==> src/rtl/damage_tracker.sv <==
// Per-fighter damage tracker: turns a level contact flag into discrete hits, tracks health,
// times a frame-counted invulnerability window and latches death until restart.
module damage_tracker #(
    parameter int HW            = 4,
    parameter int MAX_HEALTH    = 10,
    parameter int DAMAGE        = 1,
    parameter int INVULN_FRAMES = 30
) (
    input  logic          Clk,
    input  logic          Reset_n,
    input  logic          frame_clk,
    input  logic          restart,
    input  logic          contact,
    output logic [HW-1:0] health,
    output logic          is_dead,
    output logic          hit,
    output logic          invuln,
    output logic          flash
);

    typedef enum logic [1:0] {
        ST_ALIVE  = 2'd0,
        ST_INVULN = 2'd1,
        ST_DEAD   = 2'd2
    } state_t;

    localparam logic [HW-1:0] MAX_H  = HW'(MAX_HEALTH);
    localparam logic [HW-1:0] DMG    = HW'(DAMAGE);
    localparam logic [7:0]    INV_F  = 8'(INVULN_FRAMES);
    localparam logic [HW-1:0] ZERO_H = {HW{1'b0}};

    state_t        state_r;
    state_t        state_nx_s;
    logic          fsync1_r;
    logic          fsync2_r;
    logic          fsync3_r;
    logic          frame_tick_r;
    logic          contact_q_r;
    logic          contact_q_nx_s;
    logic          contact_rise_s;
    logic [7:0]    frame_cnt_r;
    logic [7:0]    frame_cnt_nx_s;
    logic [HW-1:0] health_r;
    logic [HW-1:0] health_nx_s;
    logic [HW-1:0] dmg_health_s;
    logic          hit_r;
    logic          hit_nx_s;
    logic          is_dead_r;
    logic          invuln_r;
    logic          flash_r;

    assign contact_rise_s = contact & ~contact_q_r;
    // Saturating subtract so a large DAMAGE can never wrap health upward.
    assign dmg_health_s   = (health_r <= DMG) ? ZERO_H : (health_r - DMG);

    // Synchronise the vertical-sync input and register its rising edge as a one-cycle tick.
    always_ff @(posedge Clk) begin
        if (!Reset_n) begin
            fsync1_r     <= 1'b0;
            fsync2_r     <= 1'b0;
            fsync3_r     <= 1'b0;
            frame_tick_r <= 1'b0;
        end else begin
            fsync1_r     <= frame_clk;
            fsync2_r     <= fsync1_r;
            fsync3_r     <= fsync2_r;
            frame_tick_r <= fsync2_r & ~fsync3_r;
        end
    end

    // Next-state, health, window counter and hit decision.
    always_comb begin
        state_nx_s     = state_r;
        health_nx_s    = health_r;
        frame_cnt_nx_s = frame_cnt_r;
        hit_nx_s       = 1'b0;
        contact_q_nx_s = contact;
        if (restart) begin
            state_nx_s     = ST_ALIVE;
            health_nx_s    = MAX_H;
            frame_cnt_nx_s = 8'd0;
            contact_q_nx_s = 1'b0;
        end else begin
            case (state_r)
                ST_ALIVE: begin
                    if (contact_rise_s) begin
                        hit_nx_s    = 1'b1;
                        health_nx_s = dmg_health_s;
                        if (dmg_health_s == ZERO_H) begin
                            state_nx_s = ST_DEAD;
                        end else if (INV_F == 8'd0) begin
                            state_nx_s = ST_ALIVE;
                        end else begin
                            state_nx_s     = ST_INVULN;
                            frame_cnt_nx_s = INV_F;
                        end
                    end else begin
                        state_nx_s = ST_ALIVE;
                    end
                end
                ST_INVULN: begin
                    if (frame_tick_r) begin
                        if (frame_cnt_r <= 8'd1) begin
                            // Clearing the edge history lets a still-held contact register as a new hit.
                            state_nx_s     = ST_ALIVE;
                            frame_cnt_nx_s = 8'd0;
                            contact_q_nx_s = 1'b0;
                        end else begin
                            frame_cnt_nx_s = frame_cnt_r - 8'd1;
                        end
                    end else begin
                        frame_cnt_nx_s = frame_cnt_r;
                    end
                end
                ST_DEAD: begin
                    health_nx_s = ZERO_H;
                end
                default: begin
                    state_nx_s     = ST_ALIVE;
                    health_nx_s    = MAX_H;
                    frame_cnt_nx_s = 8'd0;
                end
            endcase
        end
    end

    // State register plus registered copies of every output.
    always_ff @(posedge Clk) begin
        if (!Reset_n) begin
            state_r     <= ST_ALIVE;
            health_r    <= MAX_H;
            frame_cnt_r <= 8'd0;
            contact_q_r <= 1'b0;
            hit_r       <= 1'b0;
            is_dead_r   <= 1'b0;
            invuln_r    <= 1'b0;
            flash_r     <= 1'b0;
        end else begin
            state_r     <= state_nx_s;
            health_r    <= health_nx_s;
            frame_cnt_r <= frame_cnt_nx_s;
            contact_q_r <= contact_q_nx_s;
            hit_r       <= hit_nx_s;
            is_dead_r   <= (state_nx_s == ST_DEAD);
            invuln_r    <= (state_nx_s == ST_INVULN);
            flash_r     <= (state_nx_s == ST_INVULN) & frame_cnt_nx_s[2];
        end
    end

    assign health  = health_r;
    assign is_dead = is_dead_r;
    assign hit     = hit_r;
    assign invuln  = invuln_r;
    assign flash   = flash_r;

endmodule

==> config.mk <==
export PLATFORM = ihp-sg13g2
export DESIGN_NAME = damage_tracker
export DESIGN_NICKNAME = d
export VERILOG_FILES = /design/src/rtl/damage_tracker.sv
export SDC_FILE = /design/constraint.sdc
export NUM_CORES = 1
export LEC_CHECK = 0
export BUFFER_PORTS_ARGS = -buffer_cell sg13g2_buf_2
export CORE_AREA = 35 35 98 101
export CTS_CLUSTER_SIZE = 4
export DETAILED_ROUTE_END_ITERATION = 7
export DIE_AREA = 0 0 133 136
export PLACE_DENSITY = 0.75
export SKIP_CTS_REPAIR_TIMING = 1
export SLEW_MARGIN = 20
export SYNTH_ARGS = -nofsm -noshare
export SYNTH_HDL_FRONTEND = slang
export SYNTH_SLANG_ARGS = --single-unit
export TNS_END_PERCENT = 100
==> constraint.sdc <==
create_clock -name Clk -period 1.93 [get_ports Clk]
set_input_delay 0.193 -clock Clk [delete_from_list [all_inputs] [get_ports Clk]]
set_output_delay 0.193 -clock Clk [all_outputs]
set_load 0.01 [all_outputs]
==> ihp-sg13g2_excerpts/config.mk <==
# Some lines of ihp-sg13g2/config.mk
# The design's config.mk overrides what is set with ?=.
export DONT_USE_CELLS += \
sg13g2_lgcp_1 \
sg13g2_sighold \
sg13g2_slgcp_1 \
sg13g2_dfrbp_2
export CORE_MARGIN ?= 17.5
export PLACE_DENSITY ?= 0.65
export MIN_ROUTING_LAYER    ?= Metal2
export MAX_ROUTING_LAYER    ?= Metal5
==> ihp-sg13g2_excerpts/tech.lef <==
# Some lines of ihp-sg13g2/lef/sg13g2_tech.lef
LAYER Metal2
  TYPE ROUTING ;
  DIRECTION VERTICAL ;
  PITCH 0.48 ;
  WIDTH 0.20 ;
END Metal2
LAYER Metal3
  TYPE ROUTING ;
  DIRECTION HORIZONTAL ;
  PITCH 0.42 ;
  WIDTH 0.20 ;
END Metal3
LAYER Metal4
  TYPE ROUTING ;
  DIRECTION VERTICAL ;
  PITCH 0.48 ;
  WIDTH 0.20 ;
END Metal4
LAYER Metal5
  TYPE ROUTING ;
  DIRECTION HORIZONTAL ;
  PITCH 0.42 ;
  WIDTH 0.20 ;
END Metal5
# Some lines of ihp-sg13g2/lef/sg13g2_stdcell.lef
SITE CoreSite
  CLASS CORE ;
  SIZE 0.48 BY 3.78 ;
END CoreSite
==> ihp-sg13g2_excerpts/setRC.tcl <==
# Some lines of ihp-sg13g2/setRC.tcl
# kohm/um and pF/um, for estimates until the routed wires are extracted.
set_layer_rc -layer Metal2 -resistance 2.53519E-03 -capacitance 1.69121E-04
set_layer_rc -layer Metal3 -resistance 1.54329E-03 -capacitance 1.82832E-04
set_layer_rc -layer Metal4 -resistance 6.31424E-04 -capacitance 1.66454E-04
set_layer_rc -layer Metal5 -resistance 6.84051E-04 -capacitance 8.57431E-05
set_wire_rc -signal -resistance 2.07259E-03 -capacitance 1.73072E-04
set_wire_rc -clock -resistance 2.48603E-03 -capacitance 1.44812E-04
==> ihp-sg13g2_excerpts/cells.lib <==
/* Excerpt of the cell library that the flow read, with its values unchanged. Cells: for some kinds
   of gate, the type with the most instances after synthesis (run 1). Some cells of the worst setup
   path after layout (run 1) are included. Delay tables are given for some arcs of that path, cut to
   the rows and columns near its slews and loads. Where several tables fit an arc's edges, the
   slowest sets its delay; tables that set no delay on this path are left out. Further tables are
   examples, with their first few index points only. Everything else is left out. */
/* ihp-sg13g2/lib/sg13g2_stdcell_typ_1p20V_25C.lib */
library (sg13g2_stdcell_typ_1p20V_25C) {
  delay_model : table_lookup;
  capacitive_load_unit (1,pf);
  leakage_power_unit : "1pW";
  time_unit : "1ns";
  voltage_unit : "1V";
  nom_temperature : 25;
  nom_voltage : 1.2;
  operating_conditions (sg13g2_stdcell_typ_1p20V_25C) {
    process : 1;
    temperature : 25;
    voltage : 1.2;
  }
  lu_table_template (TIMING_DELAY_7x7ds1) {
    variable_1 : input_net_transition;
    variable_2 : total_output_net_capacitance;
  }
  power_lut_template (passive_POWER_7x1ds1) {
    variable_1 : input_transition_time;
  }
  cell (sg13g2_a21oi_1) {
    area : 9.072;
    cell_leakage_power : 114.477;
    pin (Y) {
      direction : "output";
      function : "!((A1*A2)+B1)";
    }
    pin (A1) {
      direction : "input";
      capacitance : 0.00301392;
    }
    pin (A2) {
      direction : "input";
      capacitance : 0.00304949;
    }
    pin (B1) {
      direction : "input";
      capacitance : 0.00287829;
    }
  }
  cell (sg13g2_a221oi_1) {
    area : 14.5152;
    pin (Y) {
      direction : "output";
      function : "!((A1*A2)+(B1*B2)+C1)";
      timing () {
        related_pin : "A2";
        timing_sense : negative_unate;
        timing_type : combinational;
        when : "(A1 * B1 * !B2 * !C1)";
        cell_rise (TIMING_DELAY_7x7ds1) {
          index_1 ("0.0186, 0.0966");
          index_2 ("0.001, 0.0234");
          values ( \
            "0.118621, 0.318279", \
            "0.148888, 0.349803" \
          );
        }
      }
    }
    pin (A1) {
      direction : "input";
      capacitance : 0.00296655;
    }
    pin (A2) {
      direction : "input";
      capacitance : 0.00300247;
    }
    pin (B1) {
      direction : "input";
      capacitance : 0.00292453;
    }
    pin (B2) {
      direction : "input";
      capacitance : 0.00302059;
    }
    pin (C1) {
      direction : "input";
      capacitance : 0.0028559;
    }
  }
  cell (sg13g2_buf_1) {
    area : 7.2576;
    pin (X) {
      direction : "output";
      function : "A";
      timing () {
        related_pin : "A";
        timing_sense : positive_unate;
        timing_type : combinational;
        cell_fall (TIMING_DELAY_7x7ds1) {
          index_1 ("0.0966, 0.174");
          index_2 ("0.001, 0.0234, 0.039");
          values ( \
            "0.0854813, 0.142136, 0.177085", \
            "0.105421, 0.163464, 0.198522" \
          );
        }
      }
    }
    pin (A) {
      direction : "input";
      capacitance : 0.00226339;
    }
  }
  cell (sg13g2_dfrbpq_1) {
    area : 48.9888;
    cell_leakage_power : 510.516;
    pin (Q) {
      direction : "output";
      function : "IQ";
      timing () {
        related_pin : "CLK";
        timing_sense : non_unate;
        timing_type : rising_edge;
        cell_fall (TIMING_DELAY_7x7ds1) {
          index_1 ("0.0186, 0.0966, 0.174");
          index_2 ("0.001, 0.0234, 0.039");
          values ( \
            "0.154285, 0.209118, 0.243731", \
            "0.191894, 0.246853, 0.281603", \
            "0.217177, 0.272107, 0.306819" \
          );
        }
      }
    }
    pin (CLK) {
      direction : "input";
      capacitance : 0.00276968;
      internal_power () {
        rise_power (passive_POWER_7x1ds1) {
          index_1 ("0.0186, 0.0966");
          values ( \
            "0.0110468, 0.0106605" \
          );
        }
      }
    }
    pin (D) {
      direction : "input";
      capacitance : 0.00141962;
    }
    pin (RESET_B) {
      direction : "input";
      capacitance : 0.00508666;
    }
    ff (IQ,IQN) {
      clear : "RESET_B'";
      clocked_on : "CLK";
      next_state : "D";
    }
  }
  cell (sg13g2_inv_1) {
    area : 5.4432;
    cell_leakage_power : 63.0032;
    pin (Y) {
      direction : "output";
      function : "!(A)";
    }
    pin (A) {
      direction : "input";
      capacitance : 0.00286745;
    }
  }
  cell (sg13g2_nor2_1) {
    area : 7.2576;
    cell_leakage_power : 82.9235;
    pin (Y) {
      direction : "output";
      function : "!(A+B)";
    }
    pin (A) {
      direction : "input";
      capacitance : 0.00304068;
    }
    pin (B) {
      direction : "input";
      capacitance : 0.00291906;
    }
  }
  cell (sg13g2_nor3_1) {
    area : 9.072;
    pin (Y) {
      direction : "output";
      function : "!(A+B+C)";
      timing () {
        related_pin : "C";
        timing_sense : negative_unate;
        timing_type : combinational;
        cell_fall (TIMING_DELAY_7x7ds1) {
          index_1 ("0.3294, 0.6408");
          index_2 ("0.001, 0.0234");
          values ( \
            "0.0751983, 0.2049", \
            "0.0941247, 0.279164" \
          );
        }
      }
    }
    pin (A) {
      direction : "input";
      capacitance : 0.00301098;
    }
    pin (B) {
      direction : "input";
      capacitance : 0.00302226;
    }
    pin (C) {
      direction : "input";
      capacitance : 0.00289876;
    }
  }
  cell (sg13g2_nor4_2) {
    area : 21.7728;
    pin (Y) {
      direction : "output";
      function : "!(A+B+C+D)";
      timing () {
        related_pin : "B";
        timing_sense : negative_unate;
        timing_type : combinational;
        cell_rise (TIMING_DELAY_7x7ds1) {
          index_1 ("0.0966, 0.174");
          index_2 ("0.001, 0.0468");
          values ( \
            "0.131772, 0.407908", \
            "0.148284, 0.429142" \
          );
        }
      }
    }
    pin (A) {
      direction : "input";
      capacitance : 0.00575888;
    }
    pin (B) {
      direction : "input";
      capacitance : 0.00571716;
    }
    pin (C) {
      direction : "input";
      capacitance : 0.00567206;
    }
    pin (D) {
      direction : "input";
      capacitance : 0.00553397;
    }
  }
  cell (sg13g2_o21ai_1) {
    area : 9.072;
    cell_leakage_power : 126.64;
    pin (Y) {
      direction : "output";
      function : "!((A1+A2)*B1)";
    }
    pin (A1) {
      direction : "input";
      capacitance : 0.00337155;
    }
    pin (A2) {
      direction : "input";
      capacitance : 0.0033406;
    }
    pin (B1) {
      direction : "input";
      capacitance : 0.00320963;
    }
  }
}
# Word level (Yosys, flattened, before mapping)
# Index checks and enable logic that the tools add are counted.
[classes]
mux = 19
n_eq_ne = 7
order_cmp = 2
reduce_logical = 6
bitwise = 9
addsub = 2
[ops]
columns = ["operator", "n"]
rows = [
  ["2-to-1 mux 8 bit", 4],
  ["case mux 8 bit (3 select lines)", 1],
  ["case mux 4 bit (3 select lines)", 1],
  ["2-to-1 mux 2 bit", 5],
  ["less-or-equal comparator 8 x 1 -> 1 bit (second input constant)", 1],
  ["2-to-1 mux 4 bit", 2],
  ["subtractor 8 x 1 -> 8 bit (second input constant)", 1],
  ["inequality test 2 bit (second input constant)", 3],
  ["NOT 1 bit", 6],
  ["case mux 2 bit (3 select lines)", 1],
  ["equality test 2 x 1 -> 1 bit (second input constant)", 2],
  ["equality test 2 bit (second input constant)", 2],
  ["less-or-equal comparator 4 x 1 -> 1 bit (second input constant)", 1],
  ["logical NOT 4 bit", 1],
  ["2-to-1 mux 1 bit", 4],
  ["AND reduction 4 bit", 1],
  ["subtractor 4 x 1 -> 4 bit (second input constant)", 1],
  ["bitwise AND 1 bit", 3],
  ["2-to-1 mux 3 bit", 1],
  ["OR reduction 3 bit", 1],
  ["logical NOT 2 bit", 1],
  ["AND reduction 2 bit", 1],
  ["OR reduction 2 bit", 1],
]
[totals]
in_bits = 5
reg_bits = 23
word_cells = 58
out_inout_bits = 8

# Longest topological paths before layout
# Gate-level depths: netlist (run 1).
[logic_depth]
ltp_word = 9
mapped_depth = 5
depth_no_buf = 4

# Worst setup path after synthesis (run 1)
# Ideal clock, no wire load.
[synth_path]
path_type = "register to register"
from = "register, netlist name invuln"
to = "register frame_cnt_r[3]"
t_required_ns = 1.792
setup_time_ns = 0.138
synth_period_minus_slack_ns = 0.927
stages_incl_launch_ff = 6
n_path_buf = 1
setup_slack_ns = 1.003
arrival_ns = 0.788
path_cell_list = "dfrbpq_1 > buf_8 > nand3b_1 > a21oi_2 > nand2b_1 > a221oi_1"
[synth_rtl]
columns = ["element", "line_no", "source"]
rows = [
  ["end signal, assigned", "141", "frame_cnt_r <= frame_cnt_nx_s;"],
  ["end, declared", "41", "logic [7:0] frame_cnt_r;"],
]

# Final worst setup path (run 1)
[layout_path]
from = "register state_r[1]"
to = "register frame_cnt_r[3]"
[layout_between]
elab_chain_cells = 3
elab_cells_between_ends = 9
classes_between = "5 x eq/ne; 1 x mux; 1 x bitwise; 2 x reduce/logical"
[layout_lines]
columns = ["element", "line_no", "source"]
rows = [
  ["start, declared", "32", "state_t state_r;"],
  ["start signal, assigned", "139", "state_r <= state_nx_s;"],
  ["equality test 2 x 1 -> 1 bit, or another cell as far along", "84", "case (state_r)"],
  ["inequality test 2 bit (no source line) / NOT 1 bit (equally long branches)", "n/a", ""],
  ["AND reduction 4 bit (no source line)", "n/a", ""],
]
# Parallel ways exist; a longest one is shown, timed or not.
# A chain may end at the register's enable or synchronous reset.

# Use of the excerpt's cells after synthesis (run 1)
[synth_cell_usage]
columns = ["cell_type", "n", "total_area_um2"]
rows = [
  ["dfrbpq_1", 21, 1028.8],
  ["nor2_1", 13, 94.3],
  ["a21oi_1", 12, 108.9],
  ["o21ai_1", 8, 72.6],
  ["inv_1", 7, 38.1],
  ["nor3_1", 4, 36.3],
  ["nor4_2", 3, 65.3],
  ["a221oi_1", 3, 43.5],
  ["buf_1", 3, 21.8],
  ["other types (22)", 51, 569.7],
  ["total", 125, 2079.3],
]

# Worst setup path after layout (run 1), arc by arc
# Loads are pin plus wire capacitance. Wire resistance can move a delay away from a plain table lookup.
[layout_path_start]
path_type = "register to register"
launch_clk_at_ns = 0.1941
[layout_arcs]
columns = ["cell_type", "pins", "edge_in_out", "wire_delay_in_ns", "in_slew_ns", "fanout", "load_pF", "arc_delay_ns", "t_out_ns"]
rows = [
  ["dfrbpq_1", "CLK->Q", "rise->fall", 0.0000, 0.0636, 8, 0.0310, 0.2474, 0.4415],
  ["buf_1", "A->X", "fall->fall", 0.0004, 0.1004, 7, 0.0309, 0.1597, 0.6016],
  ["nor4_2", "B->Y", "fall->rise", 0.0003, 0.1018, 8, 0.0368, 0.3485, 0.9504],
  ["nor3_1", "C->Y", "rise->fall", 0.0004, 0.3544, 1, 0.0050, 0.1006, 1.0513],
  ["a221oi_1", "A2->Y", "fall->rise", 0.0000, 0.0784, 1, 0.0023, 0.1531, 1.2044],
]
[layout_capture]
arrival_ns = 1.2045
t_required_ns = 1.9858
setup_slack_ns = 0.7813

==> results.json, run 1 <==
{
  "dr.max_layer_used": "Metal4",
  "syn-cell-area_um2": 2079,
  "die_x_um": 133,
  "grt_usage_pct": 2.723,
  "nWellTaps": 0,
  "cp.arrival_ns": 1.20,
  "drv_fanout": 0,
  "cap_violations": 0,
  "drive_above_1_share_pct": 16.46,
  "ioPinCount": 13,
  "r2r.worst_path.cells": 4,
  "drc_errors": 0,
  "wl_mm": 3.409,
  "cts_buffer_depth": 2,
  "wl_per_cell_um": 20.79,
  "max-slew-margin-rel_pct": 84.62,
  "wl_metal3_mm": 1.577,
  "ir_worst_vdd_mv": 2.202,
  "critPathCaptureType": "register",
  "pre_cts_ws_ns": 0.8355,
  "nets": 168,
  "place_hpwl_mm": 2.656,
  "whs_ns": 0.1487,
  "worstPathRequired_ns": 1.99,
  "drt_iter0_drc": 72,
  "fin_skew_ns": 0.005511,
  "powerDensity_nw_per_um2": 345.8,
  "hold_viol": 0,
  "hold_end": "fsync1_r",
  "rsz0062_at_grt": "no",
  "clock.fmax_ghz": 0.8706,
  "fillers": 205,
  "postSynthAreaPerCell_um2": 16.63,
  "leakage_uw": 0.09978,
  "drtAntennaViolNets": 0,
  "netlist_instances": 125,
  "tns_ns": 0,
  "grt_pass1_vias": 948,
  "syn_to_final_growth_pct": 13.26,
  "core-area_um2": 3803,
  "worst_slew_pin_slew_ns": 0.3857,
  "cts_inserted_buffers": 5,
  "die_h_um": 136,
  "grt_max_degree": 9,
  "r2r-end": "frame_cnt_r[3]",
  "worst_slack_ns": 0.7813,
  "die_area_um2": 18090,
  "place_congestion": 0.4781,
  "cts.htree.levels": 2,
  "clock_latency_ns": 0.19,
  "grt_first_pass_wirelength_mm": 5.479,
  "synth-seq-cells": 21,
  "vias_per_cell": 5.744,
  "hp-start": "frame_clk",
  "drv_slew": 0,
  "wl_metal2_mm": 1.752,
  "total_power_uw": 814.4,
  "fin_crit_ns": 1.149,
  "row_count": 16,
  "critical_path.startpoint_type": "register",
  "setup-violations-final": 0,
  "worst-path-max-fanout": 8,
  "place_area_um2": 2293,
  "synth_top_area_cell": "dfrbpq_1",
  "synth_area_leaders": "dfrbpq_1 (49%), a21oi_1 (5.2%), nor2_1 (4.5%), o21ai_1 (3.5%), nand4_1 (3.1%)",
  "cts-root-buf": "buf_2",
  "initial_core_util_pct": 54.68,
  "ys_types": 31,
  "clkTransAtPathRegs_ns": 0.06,
  "timing_worst_setup_path_type": "reg2reg",
  "ys_seq_area_share_pct": 49.48,
  "final_area_um2": 2355,
  "tritoncts": "done",
  "clock-sinks": 21,
  "reg2reg_from": "state_r[1]",
  "holdCritPathClass": "in2reg",
  "firstDrtPassIters": 4,
  "yosys_warnings": 1,
  "num_vias": 942,
  "wl_metal4_um": 80,
  "r2r_setup_slack_ns": 0.78,
  "period_share_pct": 59.52,
  "outcome": "finished clean",
  "grt_overflow_total": 0,
  "port_buffers": 12,
  "n_antenna_cell": 0,
  "setup.worst_path.start": "state_r[1]",
  "min_path_cells": 2,
  "synth.top_cell.area_share_pct": 49.48,
  "antenna_found_initial": 0
}
-- worst max-delay path, cell delays in order, from the launching register on --
cell	delay, ns
dfrbpq_1	0.25
buf_1	0.16
nor4_2	0.35
nor3_1	0.10
a221oi_1	0.15
-- how the worst max path moves through the flow --
stage,end,cells after the start
after detailed placement,frame_cnt_r[3],4
after CTS,frame_cnt_r[1],4
after global routing,frame_cnt_r[3],5
after floorplan,frame_cnt_r[3],5
final,frame_cnt_r[3],4
after global placement,frame_cnt_r[3],4
-- where the power goes --
part / internal (uW) / switching [uW]
clock: 56.4 / 92.3
sequential: 595 / 7.27
combinational: 24.8 / 38.9
-- synth_stat cells --
master and instances:
a21oi_2 1, and3_1 1, or4_1 2, nor4_2 3, nand2_1 6, o21ai_1 8
nand2b_1 3, nor2_1 13, inv_1 7, nor2b_1 4, nor3_2 2, mux2_1 1
a22oi_1 1, nand2_2 1, nand2b_2 2, and2_1 5, or2_1 3, a221oi_1 3
nand4_1 6, tiehi 1, nand3b_1 1, or3_2 1, buf_8 2, nor4_1 2
nor3_1 4, or3_1 1, a21oi_1 12, buf_1 3, nand3_1 4, dfrbpq_1 21
xnor2_1 1
-- sequential cells by signal, summed over array words and instances, names as in the netlist --
signal,count
contact_q_r,1
flash,1
frame_cnt_r,8
frame_tick_r,1
fsync1_r,1
fsync2_r,1
fsync3_r,1
health,4
hit,1
invuln,1
state_r,1
-- cell usage in the layout (no fill, tap or decap), types with 3 or more instances in the layout --
| cell | instances |
|---|---|
| dfrbpq_1 | 21 |
| tiehi | 21 |
| buf_2 | 17 |
| nor2_1 | 13 |
| a21oi_1 | 12 |
| inv_1 | 10 |
| o21ai_1 | 8 |
| nand2_1 | 6 |
| nand4_1 | 6 |
| and2_1 | 5 |
| nand3_1 | 4 |
| nor2b_1 | 4 |
| nor3_1 | 4 |
| buf_1 | 4 |
| nor4_2 | 3 |
| nand2b_1 | 3 |
| or2_1 | 3 |
| a221oi_1 | 3 |
-- per-stage QoR --
stage	util (%)	cells
global placement	60.31	156
detailed placement	60.31	156
floorplan	-	145
finish	61.93	164
CTS	61.93	164
global route	61.93	164
-- layer usage --
layer | global-route usage (%) | vias to the layer above
Metal1 | - | 511
Metal2 | 6.339 | 409
Metal3 | 4.729 | 22
Metal4 | 0 | 0
Metal5 | 0 | -
-- cell type report --
class | instances | area [um2] | share of cell area (%)
flip-flops and latches | 21 | 1029 | 43.68
clock buffers | 5 | 45.36 | 1.926
tie cells | 21 | 152.4 | 6.471
multi-input cells | 91 | 936.2 | 39.75
inverters | 7 | 38.10 | 1.618
clock inverters | 3 | 16.33 | 0.6934
repair buffers | 16 | 137.9 | 5.855
-- cell families after synthesis --
kind of cell	after synthesis	synth area share (%)
xor+xnor	1	0.6981
simple gates	64	31.41
flops	21	49.48
mux	1	0.8726
buf+inv	12	5.148
compound gates	25	12.04
other cells	1	0.3490
No activity file was read; power rests on OpenSTA's default activity.
==> run 2: changes to the inputs <==
==> constraint.sdc (replaced) <==
create_clock -name Clk -period 1.1 [get_ports Clk]
set_input_delay 0.11 -clock Clk [delete_from_list [all_inputs] [get_ports Clk]]
set_output_delay 0.11 -clock Clk [all_outputs]
set_load 0.01 [all_outputs]
==> results.json, run 2 (synthesized netlist as in run 1, its figures left out) <==
{
  "cp.arrival_ns": 1.16,
  "clock.fmax_ghz": 0.9398,
  "antenna_found_initial": 0,
  "total_power_uw": 1450,
  "critical_path.startpoint_type": "register",
  "wl_per_cell_um": 21.76,
  "holdCritPathClass": "in2reg",
  "core-area_um2": 3803,
  "place_area_um2": 2346,
  "vias_per_cell": 5.896,
  "worst_slack_ns": 0.03598,
  "hold_viol": 0,
  "drv_fanout": 0,
  "firstDrtPassIters": 4,
  "reg2reg_from": "state_r[1]",
  "die_x_um": 133,
  "leakage_uw": 0.09723,
  "largest_register_ffs": 8,
  "place_congestion": 0.4785,
  "critPathCaptureType": "register",
  "timing_worst_setup_path_type": "reg2reg",
  "num_vias": 1020,
  "outcome": "finished clean",
  "clock_latency_ns": 0.20,
  "grt_usage_pct": 2.878,
  "tritoncts": "done",
  "r2r-end": "frame_cnt_r[5]",
  "die_h_um": 136,
  "pre_cts_ws_ns": 0.07861,
  "drive_above_1_share_pct": 17.34,
  "cap_violations": 0,
  "initial_core_util_pct": 54.68,
  "cts.htree.levels": 2,
  "drtAntennaViolNets": 0,
  "r2r.worst_path.cells": 4,
  "rsz0062_at_grt": "no",
  "place_hpwl_mm": 2.887,
  "cts-root-buf": "buf_2",
  "row_count": 16,
  "drt_iter0_drc": 75,
  "fin_skew_ns": 0.006935,
  "wl_mm": 3.764,
  "nets": 177,
  "max-slew-margin-rel_pct": 87.40,
  "n_antenna_cell": 0,
  "period_share_pct": 96.73,
  "grt_first_pass_wirelength_mm": 5.738,
  "setup.worst_path.start": "state_r[1]",
  "powerDensity_nw_per_um2": 594.1,
  "clkTransAtPathRegs_ns": 0.07,
  "nWellTaps": 0,
  "grt_pass1_vias": 955,
  "regMostFlops": "frame_cnt_r",
  "fin_crit_ns": 1.064,
  "drv_slew": 0,
  "grt_max_degree": 9,
  "clock-sinks": 21,
  "crit_path_end": "frame_cnt_r[5]",
  "ir_worst_vdd_mv": 3.682,
  "tns_ns": 0,
  "layout_common_cells": "dfrbpq_1 (21), tiehi (21), buf_2 (19)",
  "post-route-util_pct": 64.17,
  "syn_to_final_growth_pct": 17.36,
  "cts_buffer_depth": 2,
  "grt_overflow_total": 0,
  "r2r_setup_slack_ns": 0.04,
  "setup-violations-final": 0,
  "ioPinCount": 13,
  "cts_inserted_buffers": 5,
  "drc_errors": 0,
  "die_area_um2": 18090,
  "worstPathRequired_ns": 1.20,
  "port_buffers": 12,
  "worst-path-max-fanout": 7,
  "worst_slew_pin_slew_ns": 0.3161,
  "final_area_um2": 2440
}
[run 2: changes by cell type in the layout (fill, tap and decap cells not counted)]
cell / change
buf_2: +2
buf_1: +6
buf_8: +1
[run 2: per-stage QoR]
step	std cells	hold slack, ns
after detailed placement	163	0.2248
after CTS	171	0.05307
final	173	0.05972
after global placement	163	0.2194
after floorplan	145	0.1965
after global routing	173	0.03623
[run 2: layer usage]
metal,wire [um],vias to the layer above,part of all wire (%),GRT usage (%)
Metal5,0,-,0,0
Metal4,168,0,4.5,0
Metal3,1702,43,45,4.671
Metal2,1892,448,50,7.125
Metal1,-,529,-,-
[run 2: layout make-up]
cell class	count	area, um2
fillers	188	1363
tie cells	21	152.4
inverters	7	38.10
clock inverters	3	16.33
flip-flops and latches	21	1029
repair buffers	25	223.2
clock buffers	5	45.36
multi-input cells	91	936.2
[run 2: worst min-delay path by stage]
stage,endpoint,start,depth (start not counted),slack (ns)
floorplan,fsync1_r,Reset_n,1,0.20
global placement,frame_tick_r,fsync3_r,1,0.22
detailed placement,frame_tick_r,fsync3_r,1,0.22
CTS,fsync1_r,frame_clk,2,0.05
global route,fsync1_r,frame_clk,2,0.04
finish,fsync1_r,frame_clk,2,0.06
[run 2: critical path, cell delays in order (launching register included)]
cell	delay (ns)
dfrbpq_1	0.25
buf_1	0.15
or4_1	0.30
a221oi_1	0.18
nor2_1	0.07
[run 2: power by group]
part / internal, uW / total [uW] / switching (uW)
logic: 46.8 / 119 / 72.4
clock network: 99.2 / 276 / 176
registers: 1040 / 1050 / 13.0
total: 1190 / 1450 / 262
==> run 3: changes to the inputs <==
--- a/config.mk
+++ b/config.mk
@@ -5,12 +5,13 @@
 export SDC_FILE = /design/constraint.sdc
 export NUM_CORES = 1
 export LEC_CHECK = 0
+export ABC_AREA = 1
 export BUFFER_PORTS_ARGS = -buffer_cell sg13g2_buf_2
 export CORE_AREA = 35 35 98 101
 export CTS_CLUSTER_SIZE = 4
 export DETAILED_ROUTE_END_ITERATION = 7
 export DIE_AREA = 0 0 133 136
-export PLACE_DENSITY = 0.75
+export PLACE_DENSITY = 0.73
 export SKIP_CTS_REPAIR_TIMING = 1
 export SLEW_MARGIN = 20
 export SYNTH_ARGS = -nofsm -noshare
==> results.json, run 3 <==
{
  "grt_first_pass_wirelength_mm": 5.011,
  "period_share_pct": 91.71,
  "intPower_uw": 1193,
  "clock.fmax_ghz": 0.9912,
  "fillers": 219,
  "critPathCaptureType": "register",
  "antenna_found_initial": 0,
  "layout_common_cells": "nand2_1 (30), tiehi (21), dfrbpq_1 (20)",
  "die_h_um": 136,
  "clock_power_share_pct": 18.5,
  "drv_slew": 0,
  "rsz0062_at_grt": "no",
  "outcome": "finished clean",
  "die_x_um": 133,
  "ys_top_cells_by_count": "nand2_1 (30), dfrbpq_1 (21), inv_1 (14)",
  "layout_commonest_cell": "nand2_1",
  "clkTransAtPathRegs_ns": 0.07,
  "synth_top_area_cell": "dfrbpq_1",
  "drtAntennaViolNets": 0,
  "worst_slew_pin_slew_ns": 0.2141,
  "cts-root-buf": "buf_2",
  "ys_seq_area_share_pct": 51.64,
  "combPwrFrac_pct": 8.9,
  "num_vias": 864,
  "pre_cts_ws_ns": 0.1045,
  "worst-path-max-fanout": 7,
  "yosys_warnings": 1,
  "drt_iter0_drc": 32,
  "worst_slack_ns": 0.09115,
  "grt_max_degree": 9,
  "powerDensity_nw_per_um2": 622.0,
  "cts_inserted_buffers": 5,
  "p_seq_share_pct": 72.6,
  "clock-sinks": 21,
  "setup-violations-final": 0,
  "core-area_um2": 3803,
  "tritoncts": "done",
  "multi_input_area_um2": 854.6,
  "yosysMostFrequentCell": "nand2_1",
  "fin_crit_ns": 1.009,
  "synth.top_cell.area_share_pct": 51.64,
  "die_area_um2": 18090,
  "drive_above_1_share_pct": 22.86,
  "cp.arrival_ns": 1.10,
  "timing_worst_setup_path_type": "reg2reg",
  "initial_core_util_pct": 52.39,
  "row_count": 16,
  "place_congestion": 0.4687,
  "synth-seq-cells": 21,
  "ioPinCount": 13,
  "regMostFlops": "frame_cnt_r",
  "wl_mm": 3.203,
  "ys.flop_type": "dfrbpq_1",
  "cts_buffer_depth": 2,
  "max-slew-margin-rel_pct": 91.46,
  "cap_violations": 0,
  "nWellTaps": 0,
  "sequential_cell_area_um2": 1031,
  "critical_path.startpoint_type": "register",
  "grt_overflow_total": 0,
  "largest_register_ffs": 8,
  "port_buffers": 12,
  "firstDrtPassIters": 4,
  "drc_errors": 0,
  "synth_area_leaders": "dfrbpq_1 (52%), nand2_1 (11%), a21oi_1 (5.9%), nor2_2 (4.9%), inv_1 (3.8%)",
  "cts.htree.levels": 2,
  "wl_per_cell_um": 18.30,
  "clock_latency_ns": 0.20,
  "fin_skew_ns": 0.005714,
  "drv_fanout": 0,
  "switching_share_pct": 17.84,
  "syn-cell-area_um2": 1992,
  "p_switching_uw": 259.1,
  "n_antenna_cell": 0,
  "tns_ns": 0,
  "hold_viol": 0,
  "postSynthAreaPerCell_um2": 14.87,
  "netlist_instances": 134,
  "grt_pass1_vias": 851,
  "nets": 179,
  "place_hpwl_mm": 2.563,
  "ir_worst_vdd_mv": 4.633,
  "leakage_uw": 0.09835,
  "holdCritPathClass": "in2reg",
  "vias_per_cell": 4.937,
  "grt_usage_pct": 2.540,
  "syn_to_final_growth_pct": 17.21,
  "ys_types": 22,
  "worstPathRequired_ns": 1.19
}
-- run 3: cell count changes in the layout (fill, tap and decap cells not counted), moves of 3 or more --
cell	previous run	this run
inv_1	10	17
nor4_2	3	0
buf_1	10	0
nand2_2	1	6
a221oi_1	3	0
nand2_1	6	30
o21ai_1	8	5
nor2_1	13	9
and2_1	5	0
nor2_2	0	9
nand4_1	6	0
-- run 3: cell type report --
type                    count  share of cell area, %
repair buffers             14                  6.061
inverters                  16                  4.040
clock inverters             3                 0.6993
tie cells                  21                  6.527
flip-flops and latches     21                  44.13
clock buffers               5                  1.943
multi-input cells          95                  36.60
-- run 3: metal layers --
metal   vias up  wire length, um  global-route usage (%)
Metal2      366             1699                   6.161
Metal3        4             1471                   4.221
Metal5        -                0                       0
Metal4        0               32                       0
Metal1      494                -                       -
-- run 3: power groups by stage --
stage	Sequential, uW	Combinational (uW)	Clock (uW)
after floorplan	1070	88.4	0
after global placement	1070	119	0
after detailed placement	1070	121	0
after CTS	1050	122	278
after global routing	1050	143	307
final	1060	129	269
-- run 3: stage by stage --
stage	total power, uW	area, um2	hold slack, ns	utilization, %	std cells
5_1_grt	1504	2335	0.03841	61.40	175
3_5_place_dp	1195	2248	0.2269	59.11	166
3_3_place_gp	1192	2248	0.2237	59.11	166
2_1_floorplan	1161	2137	0.1894	-	154
6_report	1452	2335	0.05476	61.40	175
4_1_cts	1454	2310	0.04746	60.73	174
-- run 3: path summary, 6_finish.rpt --
check | start | endpoint | slack [ns] | depth (start not counted)
worst max-delay path | invuln | frame_cnt_r[4] | 0.09 | 8
worst min-delay path | frame_clk | fsync1_r | 0.05 | 3
worst max register to register | invuln | frame_cnt_r[4] | 0.09 | 8
worst min register to register | fsync3_r | frame_tick_r | 0.24 | 1
-- run 3: cells by family after synthesis --
logic type | synth area share, %
AO/OA/AOI/OAI | 8.925
XOR/XNOR | 2.186
buffers and inverters | 5.100
flip-flops | 51.64
other | 0.3643
AND/OR/NAND/NOR | 31.79
-- run 3: worst max-delay path, cell delays in order, from the launching register on --
cell and delay, ns:
dfrbpq_1 0.25, nor2_2 0.10, nand3_1 0.15, nand2_1 0.07, nand2_2 0.13, nand2_2 0.05, nand2_2 0.05, nor2_2 0.06
nor2_2 0.03
